File: src/rtl/snake_tick_scheduler.sv
// Move-tick scheduler for the snake game. It divides clk into a score-dependent
// move tick, latches button edges into a 2-bit control code between ticks, and
// pulses commit for one cycle so the game-state registers load the next state.
// It also produces in-range apple coordinates from a free-running Galois LFSR.
module snake_tick_scheduler #(
  parameter int          CNT_W      = 24,
  parameter int          TICK_BASE  = 5_000_000,
  parameter int          TICK_MIN   = 1_000_000,
  parameter int          SPEED_STEP = 40_000,
  parameter logic [15:0] LFSR_SEED  = 16'hACE1
) (
  input  logic       clk,
  input  logic       rst_n,
  input  logic       btn_start,
  input  logic       btn_right,
  input  logic       btn_left,
  input  logic       pause,
  input  logic [1:0] cstate,
  input  logic [8:0] cscore,
  output logic [1:0] control,
  output logic       commit,
  output logic [5:0] random_x,
  output logic [5:0] random_y
);

  localparam int             PW      = CNT_W + 9;
  localparam logic [PW-1:0]  BASE_W  = PW'(TICK_BASE);
  localparam logic [PW-1:0]  MIN_W   = PW'(TICK_MIN);
  localparam logic [PW-1:0]  STEP_W  = PW'(SPEED_STEP);
  localparam logic [1:0]     GS_RUN  = 2'd1;
  localparam logic [15:0]    TAPS    = 16'hB400;

  typedef enum logic [1:0] {
    S_WAIT   = 2'd0,
    S_RUN    = 2'd1,
    S_PAUSED = 2'd2
  } state_t;

  state_t           state, state_n;
  logic [CNT_W-1:0] count, count_n;
  logic             commit_n;
  logic             start_p, start_n;
  logic [1:0]       turn_p, turn_n;
  logic             btn_start_q, btn_right_q, btn_left_q;
  logic             rise_start, rise_right, rise_left;
  logic [1:0]       turn_req;
  logic [15:0]      lfsr;

  // Reload value (period - 1). The product is kept wide so a large score
  // cannot wrap; anything at or below the floor saturates to TICK_MIN.
  function automatic logic [CNT_W-1:0] reload_value(input logic [8:0] score);
    logic [PW-1:0] prod;
    logic [PW-1:0] period;
    prod = STEP_W * PW'(score);
    if (prod >= BASE_W) begin
      period = MIN_W;
    end else begin
      period = BASE_W - prod;
      if (period < MIN_W) period = MIN_W;
    end
    return CNT_W'(period - PW'(1));
  endfunction

  assign rise_start = btn_start & ~btn_start_q;
  assign rise_right = btn_right & ~btn_right_q;
  assign rise_left  = btn_left  & ~btn_left_q;
  // Simultaneous left/right rises cancel each other out.
  assign turn_req   = (rise_right & ~rise_left) ? 2'b01 :
                      (rise_left & ~rise_right) ? 2'b10 : 2'b00;

  // State, counter, commit strobe and pending flags.
  always_ff @(posedge clk or negedge rst_n) begin
    if (!rst_n) begin
      state       <= S_WAIT;
      count       <= '0;
      commit      <= 1'b0;
      start_p     <= 1'b0;
      turn_p      <= 2'b00;
      btn_start_q <= 1'b0;
      btn_right_q <= 1'b0;
      btn_left_q  <= 1'b0;
    end else begin
      state       <= state_n;
      count       <= count_n;
      commit      <= commit_n;
      start_p     <= start_n;
      turn_p      <= turn_n;
      btn_start_q <= btn_start;
      btn_right_q <= btn_right;
      btn_left_q  <= btn_left;
    end
  end

  // Next-state logic: tick countdown, commit issue and flag bookkeeping.
  always_comb begin
    state_n  = state;
    count_n  = count;
    commit_n = 1'b0;
    start_n  = start_p;
    turn_n   = turn_p;
    // Flags consumed by a commit clear first; a rise on that same edge
    // survives for the next tick.
    if (commit) begin
      start_n = 1'b0;
      turn_n  = 2'b00;
    end
    if (rise_start) start_n = 1'b1;
    case (state)
      S_WAIT: begin
        turn_n = 2'b00;
        if (cstate == GS_RUN) begin
          state_n = S_RUN;
          count_n = reload_value(cscore);
          start_n = 1'b0;
        end else if (start_p && !commit) begin
          commit_n = 1'b1;
        end
      end
      S_RUN, S_PAUSED: begin
        if (cstate != GS_RUN) begin
          state_n = S_WAIT;
          turn_n  = 2'b00;
        end else if (pause) begin
          state_n = S_PAUSED;
        end else begin
          state_n = S_RUN;
          if (turn_n == 2'b00) turn_n = turn_req;
          if (count == '0) begin
            commit_n = 1'b1;
            count_n  = reload_value(cscore);
          end else begin
            count_n  = count - CNT_W'(1);
          end
        end
      end
      default: state_n = S_WAIT;
    endcase
  end

  // Control code presented to the next-state function.
  always_comb begin
    control = 2'b11;
    if (cstate != GS_RUN) begin
      if (start_p) control = 2'b00;
    end else if (turn_p != 2'b00) begin
      control = turn_p;
    end
  end

  // Free-running LFSR; coordinates only take values inside the play field.
  always_ff @(posedge clk or negedge rst_n) begin
    if (!rst_n) begin
      lfsr     <= LFSR_SEED;
      random_x <= 6'd10;
      random_y <= 6'd10;
    end else begin
      lfsr <= {1'b0, lfsr[15:1]} ^ (lfsr[0] ? TAPS : 16'h0000);
      if (lfsr[5:0] >= 6'd1 && lfsr[5:0] <= 6'd61)
        random_x <= lfsr[5:0];
      if (lfsr[13:8] >= 6'd1 && lfsr[13:8] <= 6'd46)
        random_y <= lfsr[13:8];
    end
  end

endmodule

File: config.mk
export PLATFORM = asap7
export DESIGN_NAME = snake_tick_scheduler
export DESIGN_NICKNAME = d
export VERILOG_FILES = /design/src/rtl/snake_tick_scheduler.sv
export SDC_FILE = /design/constraint.sdc
export NUM_CORES = 1
export LEC_CHECK = 0
export BUFFER_PORTS_ARGS = -buffer_cell BUFx4_ASAP7_75t_R
export CORE_MARGIN = 2
export CORE_UTILIZATION = 55
export CORNER = TC
export DETAILED_ROUTE_END_ITERATION = 8
export PLACE_DENSITY = 0.75
export SYNTH_ARGS = -nofsm -noshare
export SYNTH_HDL_FRONTEND = slang
export SYNTH_SLANG_ARGS = --single-unit
File: constraint.sdc
# times in ps, capacitances in fF
create_clock -name clk -period 1033 [get_ports clk]
set_clock_uncertainty 20 [all_clocks]
set_input_delay 51.65 -clock clk [delete_from_list [all_inputs] [get_ports clk]]
set_output_delay 51.65 -clock clk [all_outputs]
set_load 0.5 [all_outputs]
==> results.py, run 1 <==
metrics = {
    "status": {
        "outcome": "complete, no violations",
    },
    "cts": {
        "cts_sinks": 61,
        "cts_setup_buffers": 0,
        "cts_buffers": 9,
        "cts_tree": "built",
        "ctsLongestPathBuffers": 2,
        "clk_latency_ps": 63,
        "h-tree-depth": 3,
        "clkTransAtPathRegs_ps": 22,
        "cts-root-buf": "BUFx4",
    },
    "timing": {
        "finalCritPeriodShare": 0.6553,
        "fin_tns_setup_ps": 0,
        "fin_crit_ps": 676.9,
        "final_hold_viol_count": 0,
        "setup_viol": 0,
        "slew_violations": 0,
        "rsz0062_at_grt": "no",
        "slew_headroom": 0.4369,
        "tightest_slew_ps": 180.2,
        "fmax_mhz": 1477,
    },
    "worst_setup_path": {
        "worst_r2r_path_depth": 10,
        "critPathKind": "input pin to flop",
        "cpMaxStageDelayCell": "FAx1",
        "cp_slowest_stage_delay_ps": 83,
        "end_kind": "flop",
        "ff2ff_setup_slack_ps": 501,
        "worst_r2r_endpoint": "count[21]",
        "worstSetupStartpoint": "cscore[3]",
        "cp.required_ps": 1056,
        "critPathCapture": "count[15]",
        "start_kind": "input pin",
        "critical_path.cell_chain": "BUFx4 -> XNOR2x2 -> XNOR2x2 -> FAx1 -> INVx1 -> FAx1 -> INVx1 -> FAx1 -> MAJx2 -> OA221x2 -> OR2x2 -> OA211x2 -> OA31x2 -> XNOR2x2 -> INVx1 -> OA31x2 -> AND3x1 -> AO21x1",
        "r2r_start": "count[1]",
        "cp.arrival_ps": 700,
        "worstPathMaxFanout": 16,
    },
    "synthesis": {
        "yosys.area.top_type": "DFFASRHQNx1",
        "yosysTopAreaCellShare": 0.2895,
        "synth_area_per_cell_um2": 0.1345,
        "yosysWarnings": 1,
        "synth-seq-cells": 61,
        "seq_area_frac_synth": 0.2895,
        "synth_flop_cell": "DFFASRHQNx1",
        "ys_types": 49,
        "synth_commonest_cells": "INVx1, DFFASRHQNx1, XNOR2x2",
        "yosys-top-cells-area": "DFFASRHQNx1, XNOR2x2, INVx1",
        "synthesis.instances": 594,
        "syn_area_um2": 79.88,
        "synth_most_common_cell": "INVx1",
        "async_flop_share": 1.000,
    },
    "route": {
        "drc": 0,
        "drt-total-wl_um": 1436,
        "ant_nets": 0,
        "drt-initial-drc-count": 183,
        "num_vias": 5608,
        "viasPerCell": 7.321,
        "first_pass_iters": 3,
        "drt-wirelength-per-cell_um": 1.875,
    },
    "placement": {
        "gp_congestion": 0.5644,
        "post_dp_cell_area_um2": 85.29,
        "io_buffers": 31,
        "place_hpwl_um": 1116,
    },
    "hold_path": {
        "holdCritPathClass": "input pin to flop",
    },
    "cells_and_area": {
        "design_area_um2": 87.96,
        "nNetsFinal": 700,
        "num_antenna_cells": 0,
        "fin_util": 0.6176,
        "syn_to_final_growth_pct": 10.11,
        "layout-drive-gt1-share": 0.3437,
        "n_fill_cell": 760,
    },
    "global_route": {
        "overflow": 0,
        "grt_pass1_wl_um": 2395,
        "grt_start_max_net_pins": 62,
        "grt_pass1_vias": 5158,
        "grt_use_total": 0.06723,
    },
    "floorplan": {
        "initial_core_util": 0.5609,
        "ioPinCount": 32,
        "core_area_um2": 142.4,
        "dieArea_um2": 257.6,
        "num_rows": 44,
        "fp.dieH_um": 16.05,
        "die-width_um": 16.05,
    },
    "power": {
        "p_total_uw": 273.6,
        "peakVddDrop_mv": 0.9155,
        "cellLeakagePower_nw": 62.38,
        "power.density_nw_per_um2": 3110,
    },
    "run": {
        "cap_violations": 0,
    },
}
## registers in the layout, summed over array words and instances (netlist names)
signal       count
random_y         6
turn_p           2
btn_right_q      1
commit           1
btn_left_q       1
random_x         6
btn_start_q      1
count           24
lfsr            16
start_p          1
state            2
## placed cells by master, fill, tap and decap left out, types with 3 or more instances in the layout
master,count
OR3x1,19
OA22x2,3
OA31x2,4
AOI211x1,8
OA21x2,30
AO221x1,5
NAND3x1,3
AO211x2,3
AND5x1,7
OA211x2,18
INVx1,73
AND2x2,24
INVx5,3
XNOR2x2,35
FAx1,10
AND3x1,31
AND4x1,12
OAI22x1,6
OR5x1,4
XOR2x2,16
AO32x1,9
AO21x1,33
OAI21x1,18
BUFx4,40
AO31x2,6
BUFx2,9
NAND2x1,33
NOR2x1,14
AOI21x1,19
OR2x2,15
MAJx2,10
OR4x1,7
AOI22x1,7
DFFASRHQNx1,61
TIEHIx1,61
## repair_timing
item	in CTS	in global routing
resized for setup	0	0
endpoints found under the hold margin	24	1
hold buffers	8	1
## stage by stage
step	worst slack [ps]	hold slack [ps]	cells
finish	356.1	7.938	766
global route	327.2	4.212	766
CTS	358.3	6.008	765
detailed placement	293.6	27.25	741
global placement	304.4	27.13	741
floorplan	311.9	4.982	654
## worst min path at each step
stage | startpoint | to | slack, ps | cells after the start
2_1_floorplan | rst_n | lfsr[0] | 5 | 0
3_3_place_gp | lfsr[15] | lfsr[14] | 27 | 1
3_5_place_dp | lfsr[15] | lfsr[14] | 27 | 1
4_1_cts | pause | state[1] | 6 | 3
5_1_grt | pause | state[1] | 4 | 3
6_report | pause | state[1] | 8 | 3
## layout make-up
cell class | instances | area, um^2 | area share
multi-input combinational | 422 | 50.18 | 0.5705
tie | 61 | 2.668 | 0.03033
tap | 88 | 2.566 | 0.02917
sequential | 61 | 23.12 | 0.2629
clock buffer | 11 | 1.327 | 0.01508
timing repair buffer | 41 | 3.907 | 0.04442
clock inverter | 5 | 0.6853 | 0.007790
inverter | 77 | 3.499 | 0.03978
## worst max-delay path, delay by kind of cell
kind                     cells  cell delay [ps]
adder cells (fa/ha/maj)      4              198
AO/OA/AOI/OAI                5              165
XOR/XNOR                     3              113
buffers and inverters        4              101
AND/OR/NAND/NOR              2               68
## layer usage
| metal | up-vias | routed length, um | GRT usage |
|---|---|---|---|
| M1 | 2162 | - | - |
| M2 | 3172 | 548 | 0.1503 |
| M3 | 247 | 764 | 0.1439 |
| M4 | 27 | 89 | 0.01041 |
| M5 | 0 | 33 | 0.01885 |
| M6 | 0 | 0 | 0 |
| M7 | - | 0 | 0 |
## report_power, final
| group | switching (mW) | internal (mW) |
|---|---|---|
| Sequential | 0.00819 | 0.0571 |
| Clock | 0.0287 | 0.0264 |
| Combinational | 0.0767 | 0.0764 |
| Total | 0.114 | 0.160 |
## logic make-up after synthesis
group                    synth area share
buffers and inverters             0.08177
adder cells (fa/ha/maj)           0.04198
flip-flops                         0.2895
XOR/XNOR                           0.1024
AO/OA/AOI/OAI                      0.2745
AND/OR/NAND/NOR                    0.2093
other                           0.0005475
No activity file was read; power rests on OpenSTA's default activity.
==> run 2, diff against run 1 <==
Clock period 1033 ps to 627 ps, I/O delays scaled along.
==> run 2 against run 1 <==
  * Combinational power grew 91%
  * Power grew 76%
  * Count of clock-buffer cells in the layout grew 1
  * Clock power grew 49%
  * Cell area grew 6.4%
  * Critical path depth shrank 3
  * Die area is the same
  * Sequential power grew 65%
  * Largest power group unchanged
  * Highest routed layer unchanged
==> results.py, run 2 (same netlist as run 1, synthesis figures left out) <==
metrics = {
    "global_route": {
        "grt_start_max_net_pins": 43,
        "overflow": 0,
        "grt_pass1_wl_um": 2519,
        "grt_pass1_vias": 5538,
        "grt_use_total": 0.07077,
    },
    "route": {
        "drt-total-wl_um": 1512,
        "num_vias": 5935,
        "drt-initial-drc-count": 137,
        "first_pass_iters": 5,
        "viasPerCell": 7.159,
        "drt-wirelength-per-cell_um": 1.824,
        "ant_nets": 0,
        "drc": 0,
    },
    "hold_path": {
        "holdCritPathClass": "input pin to flop",
        "hp-start": "cstate[0]",
    },
    "floorplan": {
        "initial_core_util": 0.5609,
        "core_area_um2": 142.4,
        "fp.dieH_um": 16.05,
        "ioPinCount": 32,
        "num_rows": 44,
        "dieArea_um2": 257.6,
        "die-width_um": 16.05,
    },
    "power": {
        "swShare": 0.3969,
        "p_total_uw": 482.2,
        "pwr-share-seq": 0.224,
        "cellLeakagePower_nw": 69.75,
        "power.density_nw_per_um2": 5154,
        "combPwrFrac": 0.606,
        "internal_power_uw": 290.8,
        "power.switching_uw": 191.4,
        "peakVddDrop_mv": 1.594,
        "clock_power_share": 0.170,
    },
    "status": {
        "outcome": "complete, no violations",
    },
    "cells_and_area": {
        "n_fill_cell": 752,
        "fin_util": 0.6570,
        "design_area_um2": 93.57,
        "layout-drive-gt1-share": 0.4035,
        "final_cell_mix": "INVx1, DFFASRHQNx1, TIEHIx1",
        "syn_to_final_growth_pct": 17.14,
        "largest_reg_flops": 24,
        "num_antenna_cells": 0,
        "mostFrequentLayoutCell": "INVx1",
        "registers.top_by_ff_count": "count",
        "nNetsFinal": 764,
        "fin_cells": 829,
        "regArea_um2": 23.12,
        "reg_top3": "count x24, lfsr x16",
        "multiInputGateArea_um2": 50.42,
    },
    "cts": {
        "cts_sinks": 61,
        "ctsLongestPathBuffers": 2,
        "cts_buffers": 9,
        "clk_latency_ps": 61,
        "cts-root-buf": "BUFx4",
        "clkTransAtPathRegs_ps": 21,
        "cts_tree": "built",
        "h-tree-depth": 3,
    },
    "timing": {
        "finalCritPeriodShare": 0.9697,
        "fin_ws_ps": 18.99,
        "fmax_mhz": 1645,
        "slew_violations": 0,
        "rsz0062_at_grt": "no",
        "slew_headroom": 0.4221,
        "fin_crit_ps": 608.0,
        "final_hold_viol_count": 0,
        "setup_viol": 0,
        "tightest_slew_ps": 184.9,
        "holdWs_ps": 6.762,
        "fin_tns_setup_ps": 0,
    },
    "worst_setup_path": {
        "start_kind": "input pin",
        "cpMaxStageDelayCell": "FAx1",
        "critPathKind": "input pin to flop",
        "critical_path.cell_chain": "BUFx4 -> XOR2x2 -> XNOR2x2 -> FAx1 -> FAx1 -> BUFx3 -> XOR2x2 -> XNOR2x2 -> INVx1 -> OAI21x1 -> OR5x1 -> OA22x2 -> AO31x2 -> OR4x1 -> OA211x2",
        "r2r_start": "count[0]",
        "worstPathMaxFanout": 5,
        "end_kind": "flop",
        "worstSetupStartpoint": "cscore[7]",
        "cp.required_ps": 660,
        "cp.arrival_ps": 641,
        "cp_slowest_stage_delay_ps": 115,
    },
    "placement": {
        "io_buffers": 31,
        "place_ws_ps": -51.35,
        "post_dp_cell_area_um2": 90.64,
        "gp_congestion": 0.5537,
        "place_hpwl_um": 1199,
        "dp.cells": 796,
    },
    "run": {
        "cap_violations": 0,
    },
}
==> run 2: changes by cell type in the layout (fill, tap and decap cells not counted), moves of 2 or more <==
cell / delta
INVx5: -2
BUFx3: +51
BUFx2: +9
BUFx6f: +5
==> run 2: power by group through the flow <==
stage / Combinational (mW) / Clock (mW) / Sequential (mW)
final: 0.292 / 0.0819 / 0.108
after global routing: 0.304 / 0.0870 / 0.109
after CTS: 0.291 / 0.0827 / 0.108
after detailed placement: 0.288 / 0 / 0.110
after global placement: 0.285 / 0 / 0.110
after floorplan: 0.233 / 0 / 0.108
==> run 2: what timing repair did <==
action / CTS / global route
setup endpoints to repair: 0 / 14
resized for setup: 0 / 0
setup buffers: 0 / 1
hold buffers: 16 / 1
hold endpoints to repair: 56 / 1
==> run 2: path summary, 6_finish.rpt <==
| kind | endpoint | slack, ps | cells past startpoint |
|---|---|---|---|
| max | count[9] | 19 | 15 |
| min | start_p | 7 | 4 |
| max reg2reg | count[18] | 114 | 9 |
| min reg2reg | lfsr[6] | 28 | 1 |
| max in group asynchronous | count[3] | 460 | 5 |
| min in group asynchronous | count[22] | 8 | 4 |
==> run 2: cell type report <==
| type | count | share of cell area |
|---|---|---|
| Clock buffer | 12 | 0.01465 |
| Multi-Input combinational cell | 422 | 0.5388 |
| Inverter | 77 | 0.03755 |
| Timing Repair Buffer | 105 | 0.1035 |
| Tap cell | 88 | 0.02742 |
| Clock inverter | 3 | 0.002493 |
| Tie cell | 61 | 0.02851 |
| Sequential cell | 61 | 0.2471 |
==> run 2: layer usage <==
| layer | wire (um) | track usage | up-vias |
|---|---|---|---|
| M5 | 28 | 0.01791 | 0 |
| M7 | 0 | 0 | - |
| M2 | 531 | 0.1498 | 3332 |
| M1 | - | - | 2290 |
| M3 | 850 | 0.1593 | 287 |
| M6 | 0 | 0 | 0 |
| M4 | 102 | 0.01192 | 26 |
==> run 2: critical path: cells and delay by family <==
family,cells,cell delay (ps)
AOI/OAI and AO/OA,4,103
xor gates and xnor gates,4,147
adders and majority gates,2,180
buffers and inverters,3,87
and+or+nand+nor,2,89
==> run 3, diff against run 2 <==
Settings changed: CAP_MARGIN set to 20, CORE_UTILIZATION 55 to 36, PLACE_DENSITY 0.75 to not set, SETUP_SLACK_MARGIN set to 15.0.
==> run 3 against run 2 <==
  * The flow now finishes with violations (hold timing)
  * Critical path depth up 3
  * Clock power is 3.8% lower
  * Via count shrank 1.6%
  * Die area is 39% higher
  * Sequential power hardly changed
  * Maximum frequency increased by 3.1%
  * Final cell count up 2.3%
  * Largest cell class unchanged
  * Highest routed layer unchanged
==> results.py, run 3 (same netlist as run 1, synthesis figures left out) <==
metrics = {
    "status": {
        "outcome": "finished, violations left",
        "violations": "hold timing",
    },
    "route": {
        "first_pass_iters": 4,
        "viasPerCell": 6.890,
        "drt-initial-drc-count": 135,
        "ant_nets": 0,
        "drt-total-wl_um": 1535,
        "drc": 0,
        "num_vias": 5843,
        "drt-wirelength-per-cell_um": 1.810,
    },
    "power": {
        "swShare": 0.4099,
        "clock_power_share": 0.166,
        "p_total_uw": 475.2,
        "peakVddDrop_mv": 1.589,
        "power.switching_uw": 194.8,
        "pwr-share-seq": 0.228,
        "cellLeakagePower_nw": 68.87,
        "internal_power_uw": 280.3,
        "combPwrFrac": 0.606,
        "power.density_nw_per_um2": 5073,
    },
    "cells_and_area": {
        "nNetsFinal": 762,
        "fin_util": 0.4342,
        "final_cell_mix": "INVx1, DFFASRHQNx1, TIEHIx1",
        "num_antenna_cells": 0,
        "reg_top3": "count x24, lfsr x16",
        "mostFrequentLayoutCell": "INVx1",
        "n_fill_cell": 1067,
        "syn_to_final_growth_pct": 17.25,
        "registers.top_by_ff_count": "count",
        "layout-drive-gt1-share": 0.4027,
        "largest_reg_flops": 24,
    },
    "worst_setup_path": {
        "cpMaxStageDelayCell": "FAx1",
        "start_kind": "input pin",
        "cp_slowest_stage_delay_ps": 83,
        "cp.arrival_ps": 625,
        "r2r_start": "count[1]",
        "end_kind": "flop",
        "worstPathMaxFanout": 5,
        "worstSetupStartpoint": "cscore[3]",
        "cp.required_ps": 662,
        "critical_path.cell_chain": "BUFx4 -> XNOR2x2 -> XNOR2x2 -> FAx1 -> INVx1 -> FAx1 -> INVx1 -> FAx1 -> MAJx2 -> MAJx2 -> XNOR2x2 -> INVx1 -> OAI21x1 -> OR5x1 -> OA22x2 -> AO31x2 -> OR4x1 -> OA211x2",
        "critPathKind": "input pin to flop",
    },
    "cts": {
        "cts_resized": 0,
        "h-tree-depth": 3,
        "clkTransAtPathRegs_ps": 24,
        "cts-root-buf": "BUFx4",
        "cts_sinks": 61,
        "ctsLongestPathBuffers": 2,
        "clk_latency_ps": 63,
        "cts_tree": "built",
        "cts_buffers": 9,
    },
    "floorplan": {
        "num_rows": 54,
        "core_area_um2": 215.7,
        "dieArea_um2": 357.1,
        "initial_core_util": 0.3703,
        "ioPinCount": 32,
        "die-width_um": 18.90,
        "fp.dieH_um": 18.90,
    },
    "run": {
        "cap_violations": 0,
    },
    "hold_path": {
        "holdCritPathClass": "input pin to async pin",
    },
    "placement": {
        "gp_congestion": 0.5272,
        "place_hpwl_um": 1216,
        "io_buffers": 31,
    },
    "global_route": {
        "grt_start_max_net_pins": 50,
        "gr-usage-m4": 0.01076,
        "globalRoute.busiestLayer": "M2",
        "grt_pass1_vias": 5342,
        "grtUsagem2": 0.1169,
        "grt_use_total": 0.05129,
        "m3_usage": 0.1083,
        "grt_pass1_wl_um": 2528,
        "overflow": 0,
    },
    "timing": {
        "finalCritPeriodShare": 0.9404,
        "final_hold_viol_count": 1,
        "fmax_mhz": 1696,
        "tightest_slew_ps": 220.3,
        "slew_violations": 0,
        "fin_crit_ps": 589.6,
        "rsz0062_at_grt": "no",
        "holdWs_ps": -0.02401,
        "setup_viol": 0,
        "slew_headroom": 0.3115,
    },
}
[run 3: cell count changes in the layout (fill, tap and decap cells not counted)]
cell / delta
BUFx10: -1
BUFx3: +1
BUFx6f: -4
BUFx8: -1
INVx3: +1
INVx5: +3
[run 3: what timing repair did]
item	in CTS	in global routing
hold buffers	17	1
setup buffers	0	0
setup endpoints to repair	0	13
endpoints found under the hold margin	57	1
[run 3: power by group through the flow]
stage / registers [mW] / clock network [mW] / logic, mW
2_1_floorplan: 0.108 / 0 / 0.233
3_3_place_gp: 0.110 / 0 / 0.285
3_5_place_dp: 0.110 / 0 / 0.287
4_1_cts: 0.108 / 0.0797 / 0.289
5_1_grt: 0.109 / 0.0838 / 0.302
6_report: 0.108 / 0.0788 / 0.288
[run 3: stage by stage]
step                      setup WS [ps]  setup TNS [ps]  cell area [um^2]  instances
after floorplan                  -16.81          -188.6             83.92        654
after global placement           -29.15          -357.4             90.82        814
after detailed placement         -38.35          -501.1             90.82        814
after CTS                         29.36               0             93.59        847
after global routing              15.36               0             93.66        848
final                             37.40               0             93.66        848
[run 3: cell type report]
cell class | instances | area (um^2) | area share
Multi-Input combinational cell | 422 | 50.42 | 0.5383
Sequential cell | 61 | 23.12 | 0.2469
Timing Repair Buffer | 103 | 9.258 | 0.09885
Inverter | 77 | 3.514 | 0.03752
Tap cell | 108 | 3.149 | 0.03362
Tie cell | 61 | 2.668 | 0.02849
Clock buffer | 9 | 0.9185 | 0.009807
Clock inverter | 7 | 0.6124 | 0.006538
[run 3: final timing paths]
kind	to	slack, ps	depth (start not counted)
worst max-delay path	count[9]	37	18
worst min-delay path	random_y[3]	-0.02	4
worst max register to register	count[18]	125	9
worst min register to register	lfsr[14]	27	1
max in group asynchronous	count[18]	453	5
min in group clk	start_p	6	4
[run 3: routing by layer]
metal  wire length [um]  up-vias
M1                    -     2286
M2                  618     3324
M3                  803      212
M4                   87       21
M5                   26        0
M6                    0        0
M7                    0        -
[run 3: worst max-delay path: cells and delay by family]
kind | cells | cell delay (ps)
buffers and inverters | 4 | 80
xor gates and xnor gates | 3 | 101
and+or+nand+nor | 2 | 90
AOI/OAI and AO/OA | 4 | 102
adders and majority gates | 5 | 219
